===== config.mk =====
export PLATFORM = ihp-sg13g2
export DESIGN_NAME = pixel_forward_ctrl
export DESIGN_NICKNAME = d
export VERILOG_FILES = /design/src/rtl/pipeline_types.sv /design/src/rtl/pixel_forward_ctrl.sv
export SDC_FILE = /design/constraint.sdc
export NUM_CORES = 1
export LEC_CHECK = 0
export BUFFER_PORTS_ARGS = -buffer_cell sg13g2_buf_2
export CAP_MARGIN = 20
export CORE_MARGIN = 24
export CORE_UTILIZATION = 40
export CTS_CLUSTER_DIAMETER = 80
export DETAILED_ROUTE_END_ITERATION = 7
export HOLD_SLACK_MARGIN = 0.02
export PLACE_DENSITY = 0.72
export SYNTH_ARGS = -nofsm -noshare
export SYNTH_HDL_FRONTEND = slang
export SYNTH_SLANG_ARGS = --single-unit

===== constraint.sdc =====
create_clock -name clk -period 1.22 [get_ports clk]
set_input_delay 0.122 -clock clk [delete_from_list [all_inputs] [get_ports clk]]
set_output_delay 0.122 -clock clk [all_outputs]
set_load 0.02 [all_outputs]

===== src/rtl/pipeline_types.sv =====
// Shared types for the LED-chain pipeline: decoder-to-controller bit stream,
// controller-to-reshaper strobe and the pixel forwarding controller state.
package pipeline_types;

    typedef struct packed {
        logic valid;
        logic treset;
        logic decoded_bit;
    } shift_reg_t;

    typedef struct packed {
        logic enable;
        logic decoded_bit;
    } reshaper_t;

    typedef enum logic [0:0] {
        ST_CAPTURE = 1'b0,
        ST_FORWARD = 1'b1
    } fwd_state_t;

    localparam reshaper_t RESET_VALUES_RESHAPER = '{enable: 1'b0, decoded_bit: 1'b0};

endpackage


===== src/rtl/pixel_forward_ctrl.sv =====
// Captures the first BITS_PER_PIXEL bits after each line reset as this node's
// pixel, forwards all later bits to the reshaper, and latches the pixel on reset.
module pixel_forward_ctrl
    import pipeline_types::*;
#(
    parameter int BITS_PER_PIXEL = 24,
    parameter int FWD_CNT_W      = 16
) (
    input  logic                      clk,
    input  logic                      rst_n,
    input  shift_reg_t                i_bit,
    output reshaper_t                 o_reshaper,
    output logic [BITS_PER_PIXEL-1:0] o_pixel,
    output logic                      o_pixel_valid,
    output logic                      o_forwarding,
    output logic [FWD_CNT_W-1:0]      o_fwd_count
);

    localparam int                CNT_W    = $clog2(BITS_PER_PIXEL + 1);
    localparam logic [CNT_W-1:0]  FULL_CNT = CNT_W'(BITS_PER_PIXEL);
    localparam logic [FWD_CNT_W-1:0] SAT_CNT = {FWD_CNT_W{1'b1}};

    fwd_state_t                state_r;
    fwd_state_t                state_nxt_s;
    logic [BITS_PER_PIXEL-1:0] cap_r;
    logic [CNT_W-1:0]          bit_cnt_r;
    logic                      capture_s;
    logic                      forward_s;
    logic                      full_s;

    // Next-state and strobe decode; a line reset overrides any bit in the same cycle.
    always_comb begin
        state_nxt_s = state_r;
        capture_s   = 1'b0;
        forward_s   = 1'b0;
        full_s      = (bit_cnt_r == FULL_CNT);
        if (i_bit.treset) begin
            state_nxt_s = ST_CAPTURE;
        end else if (i_bit.valid) begin
            case (state_r)
                ST_CAPTURE: begin
                    capture_s = 1'b1;
                    if (bit_cnt_r == (FULL_CNT - CNT_W'(1))) begin
                        state_nxt_s = ST_FORWARD;
                    end else begin
                        state_nxt_s = ST_CAPTURE;
                    end
                end
                ST_FORWARD: begin
                    forward_s = 1'b1;
                end
                default: begin
                    state_nxt_s = ST_CAPTURE;
                end
            endcase
        end else begin
            state_nxt_s = state_r;
        end
    end

    // FSM state with its registered forwarding flag and reshaper strobe.
    always_ff @(posedge clk or negedge rst_n) begin
        if (!rst_n) begin
            state_r      <= ST_CAPTURE;
            o_forwarding <= 1'b0;
            o_reshaper   <= RESET_VALUES_RESHAPER;
        end else begin
            state_r                <= state_nxt_s;
            o_forwarding           <= (state_nxt_s == ST_FORWARD);
            o_reshaper.enable      <= forward_s;
            o_reshaper.decoded_bit <= forward_s ? i_bit.decoded_bit : 1'b0;
        end
    end

    // Capture shift register, MSB of the pixel arrives first.
    always_ff @(posedge clk or negedge rst_n) begin
        if (!rst_n) begin
            cap_r <= '0;
        end else if (i_bit.treset) begin
            cap_r <= '0;
        end else if (capture_s) begin
            cap_r <= {cap_r[BITS_PER_PIXEL-2:0], i_bit.decoded_bit};
        end else begin
            cap_r <= cap_r;
        end
    end

    // Captured-bit counter; stays at full while forwarding.
    always_ff @(posedge clk or negedge rst_n) begin
        if (!rst_n) begin
            bit_cnt_r <= '0;
        end else if (i_bit.treset) begin
            bit_cnt_r <= '0;
        end else if (capture_s) begin
            bit_cnt_r <= bit_cnt_r + CNT_W'(1);
        end else begin
            bit_cnt_r <= bit_cnt_r;
        end
    end

    // Saturating debug count of forwarded bits.
    always_ff @(posedge clk or negedge rst_n) begin
        if (!rst_n) begin
            o_fwd_count <= '0;
        end else if (i_bit.treset) begin
            o_fwd_count <= '0;
        end else if (forward_s && (o_fwd_count != SAT_CNT)) begin
            o_fwd_count <= o_fwd_count + FWD_CNT_W'(1);
        end else begin
            o_fwd_count <= o_fwd_count;
        end
    end

    // Displayed pixel updates only on a line reset that follows a full capture.
    always_ff @(posedge clk or negedge rst_n) begin
        if (!rst_n) begin
            o_pixel       <= '0;
            o_pixel_valid <= 1'b0;
        end else if (i_bit.treset && full_s) begin
            o_pixel       <= cap_r;
            o_pixel_valid <= 1'b1;
        end else begin
            o_pixel       <= o_pixel;
            o_pixel_valid <= 1'b0;
        end
    end

endmodule


==> results.sh, run 1 <==
export IMPL_ys_seq_elements=73
export IMPL_holdWs_ns=0.0484
export IMPL_first_pass_iters=4
export IMPL_drtIter0Drc=86
export IMPL_ir_worst_vdd_mv=13.7
export IMPL_cp_max_fo=8
export IMPL_cts_tree="built"
export IMPL_io_pins=49
export IMPL_insertion_delay_ns=0.33
export IMPL_drv_slew=0
export IMPL_floorplan_initialDensity_pct=42.3
export IMPL_wl_metal4_um=66
export IMPL_io_buffers=48
export IMPL_min_period_ns=1.15
export IMPL_hold_viol_final=0
export IMPL_fp_dieW_um=167
export IMPL_cts_sinks=73
export IMPL_critPathLaunchType="input pin"
export IMPL_wirelength_metal2_um=4890
export IMPL_crit_arrival_ns=1.36
export IMPL_top_layer_used="Metal4"
export IMPL_clock_path_buffers=2
export IMPL_crit_family="simple AND/OR/NAND/NOR gates"
export IMPL_worstPathRequired_ns=1.43
export IMPL_grt_pass1_vias=2314
export IMPL_num_rows=30
export IMPL_r2r_slack_ns=0.07
export IMPL_crit_type="in -> reg"
export IMPL_slew_headroom_pct=90.8
export IMPL_area_growth_pct=20.1
export IMPL_drc_errors=0
export IMPL_tapCellCount=0
export IMPL_vias_per_cell=5.72
export IMPL_drive_above_1_share_pct=20.0
export IMPL_finalNetCount=395
export IMPL_violations="max-fanout violations"
export IMPL_worstMarginPinSlew_ns=0.232
export IMPL_ys_seq_area_share_pct=62.7
export IMPL_power_uw=4990
export IMPL_syn_cell_area_mm2=0.00571
export IMPL_cpPeakStageDelay_ns=0.36
export IMPL_yosysUniqueCellTypes=23
export IMPL_wl_um=9360
export IMPL_crit_buf_inv=2
export IMPL_syn_nets=297
export IMPL_rsz0062_at_grt="false"
export IMPL_cp_slowest_cell="dlygate4sd3_1"
export IMPL_grt_start_max_net_pins=17
export IMPL_outcome="complete, but fails checks"
export IMPL_grt_pass1_wl_um=15000
export IMPL_drv_fanout=1
export IMPL_tns_ns=0
export IMPL_dpl_hpwl_um=7180
export IMPL_yosys_warnings=1
export IMPL_detail_route_antenna_nets=0
export IMPL_crit_chain="dlygate4sd3_1, buf_2, nand3b_1, or2_1, nor3_1, mux2_1"
export IMPL_design_die_area_mm2=0.0280
export IMPL_timing_rr_start="o_fwd_count[2]"
export IMPL_hp_class="in -> async"
export IMPL_wl_per_cell_um=23.7
export IMPL_fmax_mhz=869
export IMPL_path_clk_slew_ns=0.03
export IMPL_r2r_end="o_fwd_count[12]"
export IMPL_antenna_found_initial=0
export IMPL_diodes=0
export IMPL_gr_total_overflow=0
export IMPL_fin_crit_sh_pct=94.3
export IMPL_synthCells=292
export IMPL_grt_usage_pct=4.66
export IMPL_utilization_pct=50.8
export IMPL_cts_made_buffers=17
export IMPL_place_congestion=0.525
export IMPL_clock_skew_ns=0.00314
export IMPL_r2r_cells=5
export IMPL_syn_area_per_cell_um2=19.5
export IMPL_p_per_area_mw_per_mm2=728
export IMPL_vias=2259
export IMPL_setup_viol_count_final=0
export IMPL_core_area_mm2=0.0135
export IMPL_end_kind="flop"
export IMPL_wl_metal3_um=4410
export IMPL_die_h_um=167
export IMPL_timing_max_cap_violations=0
export IMPL_cts_root_buf="buf_4"
export IMPL_cts_max_level=4
export IMPL_power_leakage_uw=0.455
-- layer usage --
metal / track usage (%) / up-vias
Metal4: 0 / 0
Metal5: 0 / -
Metal3: 8.04 / 18
Metal1: - / 1245
Metal2: 10.9 / 996
-- cells in the mapped netlist (all sizes together) --
| cell | count | share of area (%) |
|---|---|---|
| buf | 15 | 2.1 |
| nand2b | 1 | 0.16 |
| a21oi | 38 | 6.0 |
| nor2 | 17 | 2.2 |
| nor2b | 8 | 1.3 |
| nor3 | 10 | 1.6 |
| o21ai | 5 | 0.79 |
| nor4 | 5 | 1.3 |
| nand2 | 57 | 7.2 |
| and2 | 3 | 0.48 |
| mux2 | 28 | 8.9 |
| nand4 | 4 | 0.76 |
| a221oi | 1 | 0.25 |
| dfrbpq | 73 | 63 |
| inv | 11 | 1.0 |
| nand3 | 6 | 0.95 |
| xor2 | 3 | 0.76 |
| or2 | 3 | 0.48 |
| xnor2 | 2 | 0.51 |
| nand3b | 2 | 0.45 |
-- timing repair --
| item | 4_1_cts | 5_1_grt |
|---|---|---|
| setup buffers | 0 | 6 |
| endpoints found under the hold margin | 4 | 0 |
| setup endpoints to repair | 0 | 26 |
| hold buffers | 2 | 0 |
| gates resized for setup | 0 | 2 |
-- power breakdown --
group / total (uW) / switching (uW) / internal, uW
registers: 3250 / 7.45 / 3250
clock network: 1630 / 625 / 1000
logic: 106 / 72.0 / 34.4
total: 4990 / 705 / 4280
-- sequential cells by signal (all words and copies together) (netlist names) --
name / count
bit_cnt_r: 5
cap_r: 24
o_fwd_count: 16
o_pixel: 24
o_pixel_valid: 1
o_reshaper: 2
state_r: 1
-- logic make-up after synthesis --
kind of cell | synth area share, %
AO/OA/AOI/OAI | 7.09
XOR/XNOR | 1.27
buffers and inverters | 3.12
flip-flops | 62.7
multiplexers | 8.90
AND/OR/NAND/NOR | 16.9
-- area by class of cell --
type / instances / area (um2)
repair buffers: 94 / 833
inverters: 11 / 59.9
clock inverters: 7 / 38.1
multi-input cells: 193 / 1950
fillers: 750 / 6650
clock buffers: 17 / 392
flip-flops and latches: 73 / 3580
-- worst max path at each step --
stage | from | end | depth (start not counted)
floorplan | o_fwd_count[2] | o_fwd_count[9] | 4
global placement | i_bit[1] | o_fwd_count[14] | 6
detailed placement | i_bit[1] | o_pixel[0] | 6
CTS | i_bit[1] | o_fwd_count[14] | 7
global route | o_fwd_count[2] | o_fwd_count[12] | 5
finish | i_bit[1] | o_fwd_count[8] | 6
-- worst reg2reg max path, delay by kind of cell (launching register included) --
kind                   cells  stage delay [ns]
AND/OR/NAND/NOR            3             0.50
flip-flops                 1             0.23
multiplexers               1             0.16
buffers and inverters      1             0.15
-- per-stage QoR --
step | area (um2) | setup WS (ns) | std cells
final | 6850 | 0.0697 | 395
after floorplan | 5710 | 0.00415 | 292
after detailed placement | 6330 | 0.0505 | 363
after CTS | 6800 | 0.0253 | 389
after global placement | 6330 | 0.0896 | 362
after global routing | 6850 | 0.00243 | 395
-- placed cells by master, fill, tap and decap left out, drive strengths merged, types with 4 or more instances in the layout --
master  netlist  final
buf          15    109
dfrbpq       73     73
nand2        57     57
a21oi        38     38
mux2         28     28
inv          11     18
nor2         17     17
nor3         10     10
nor2b         8      8
nand3         6      6
o21ai         5      5
nor4          5      5
nand4         4      4
Power figures use the tool's default switching activity.
==> run 2: changes to the inputs <==
CORE_UTILIZATION = 30   (was 40)
PLACE_DENSITY = 0.59   (was 0.72)
==> results.sh, run 2 (synthesis gave the netlist of run 1 again) <==
export IMPL_mostFrequentLayoutCells="73 x dfrbpq_1, 57 x nand2_1, 54 x buf_2"
export IMPL_floorplan_initialDensity_pct=31.3
export IMPL_drv_slew=0
export IMPL_violations="max-fanout violations"
export IMPL_fmax_mhz=880
export IMPL_cts_made_buffers=17
export IMPL_ir_worst_vdd_mv=7.16
export IMPL_final_cell_count_no_fill=390
export IMPL_swShare_pct=14.2
export IMPL_top_layer_used="Metal4"
export IMPL_wirelength_metal2_um=4960
export IMPL_vias=2298
export IMPL_num_rows=35
export IMPL_gr_total_overflow=0
export IMPL_regArea_mm2=0.00358
export IMPL_worstMarginPinSlew_ns=0.297
export IMPL_p_per_area_mw_per_mm2=728
export IMPL_antenna_found_initial=0
export IMPL_fin_crit_sh_pct=93.1
export IMPL_tapCellCount=0
export IMPL_drive_above_1_share_pct=21.0
export IMPL_intPower_uw=4290
export IMPL_r2r_cells=5
export IMPL_wl_per_cell_um=25.1
export IMPL_design_die_area_mm2=0.0346
export IMPL_clock_skew_ns=0.00307
export IMPL_cts_sinks=73
export IMPL_drv_fanout=1
export IMPL_utilization_pct=37.7
export IMPL_grt_pass1_wl_um=15900
export IMPL_tns_ns=0
export IMPL_timing_max_cap_violations=0
export IMPL_cts_max_level=4
export IMPL_min_path_cells=5
export IMPL_final_common_cell="dfrbpq_1"
export IMPL_min_period_ns=1.14
export IMPL_drc_errors=0
export IMPL_holdWs_ns=0.0516
export IMPL_outcome="complete, but fails checks"
export IMPL_multi_input_area_mm2=0.00195
export IMPL_place_congestion=0.510
export IMPL_die_h_um=186
export IMPL_cts_root_buf="buf_4"
export IMPL_insertion_delay_ns=0.33
export IMPL_power_leakage_uw=0.744
export IMPL_crit_type="reg -> reg"
export IMPL_cp_max_fo=6
export IMPL_place_inst=365
export IMPL_reg_top3="cap_r (24), o_pixel (24), o_fwd_count (16)"
export IMPL_grt_pass1_vias=2524
export IMPL_postCtsSetupRepairBufs=0
export IMPL_cts_tree="built"
export IMPL_clock_path_buffers=2
export IMPL_combPwrFrac_pct=2.4
export IMPL_slew_headroom_pct=88.2
export IMPL_clkPwrFrac_pct=32.7
export IMPL_grt_start_max_net_pins=17
export IMPL_finalNetCount=390
export IMPL_detail_route_antenna_nets=0
export IMPL_fp_dieW_um=186
export IMPL_hp_class="in -> reg"
export IMPL_p_sw_uw=713
export IMPL_dpl_hpwl_um=7560
export IMPL_path_clk_slew_ns=0.03
export IMPL_io_pins=49
export IMPL_rsz0062_at_grt="false"
export IMPL_first_pass_iters=4
export IMPL_drtIter0Drc=77
export IMPL_diodes=0
export IMPL_worstPathRequired_ns=1.43
export IMPL_core_area_mm2=0.0182
export IMPL_critPathLaunchType="flop"
export IMPL_vias_per_cell=5.89
export IMPL_p_seq_share_pct=65.0
export IMPL_end_kind="flop"
export IMPL_io_buffers=48
export IMPL_area_growth_pct=20.5
export IMPL_grt_usage_pct=4.09
export IMPL_setup_viol_count_final=0
export IMPL_wl_metal3_um=4710
export IMPL_wl_um=9790
export IMPL_power_uw=5010
export IMPL_hold_viol_final=0
export IMPL_crit_arrival_ns=1.35
export IMPL_wl_metal4_um=121
export IMPL_fillers=1142
[run 2: changes by cell type in the layout (fill, tap and decap cells not counted), sizes merged]
cell         before  now
dlygate4sd3       2    1
buf             109  105
[run 2: path summary, 6_finish.rpt]
path	startpoint	to	slack, ns
max in group asynchronous	rst_n	cap_r[19]	0.74
hold / removal	i_bit[2]	state_r	0.05
hold reg to reg	o_fwd_count[3]	o_fwd_count[3]	0.31
setup / recovery	state_r	o_fwd_count[9]	0.08
min in group asynchronous	rst_n	o_fwd_count[5]	0.06
setup reg to reg	state_r	o_fwd_count[9]	0.08
[run 2: worst max-delay path, stage by stage (launching register included)]
cell and delay [ns]:
dfrbpq_1 0.22, nand3b_1 0.09, buf_1 0.14, or2_1 0.18
nor4_1 0.19, mux2_1 0.20
[run 2: area by class of cell]
cell class	instances	share of cell area [%]
multi-input cells	193	28.4
clock buffers	17	5.70
flip-flops and latches	73	52.0
clock inverters	7	0.554
repair buffers	89	12.5
inverters	11	0.871
[run 2: what timing repair did]
action / in CTS / in global routing
endpoints found under the setup margin: 0 / 2
hold buffers: 1 / 0
resized for setup: 0 / 1
hold endpoints to repair: 2 / 0
[run 2: stage by stage]
| step | area [um2] | setup slack (ns) |
|---|---|---|
| 6_report | 6870 | 0.0840 |
| 5_1_grt | 6870 | 0.00941 |
| 4_1_cts | 6870 | 0.0427 |
| 3_5_place_dp | 6430 | 0.0628 |
| 3_3_place_gp | 6430 | 0.124 |
| 2_1_floorplan | 5710 | 0.00415 |
[run 2: power groups by stage]
stage	Clock (uW)	Sequential, uW	Combinational, uW
finish	1640	3250	119
global route	1790	3250	134
CTS	1680	3250	122
detailed placement	0	3290	120
global placement	0	3290	118
floorplan	0	3290	40.6
[run 2: metal layers]
layer,track usage (%),vias up
Metal5,0,-
Metal4,0,0
Metal3,7.07,31
Metal2,9.55,1024
Metal1,-,1243
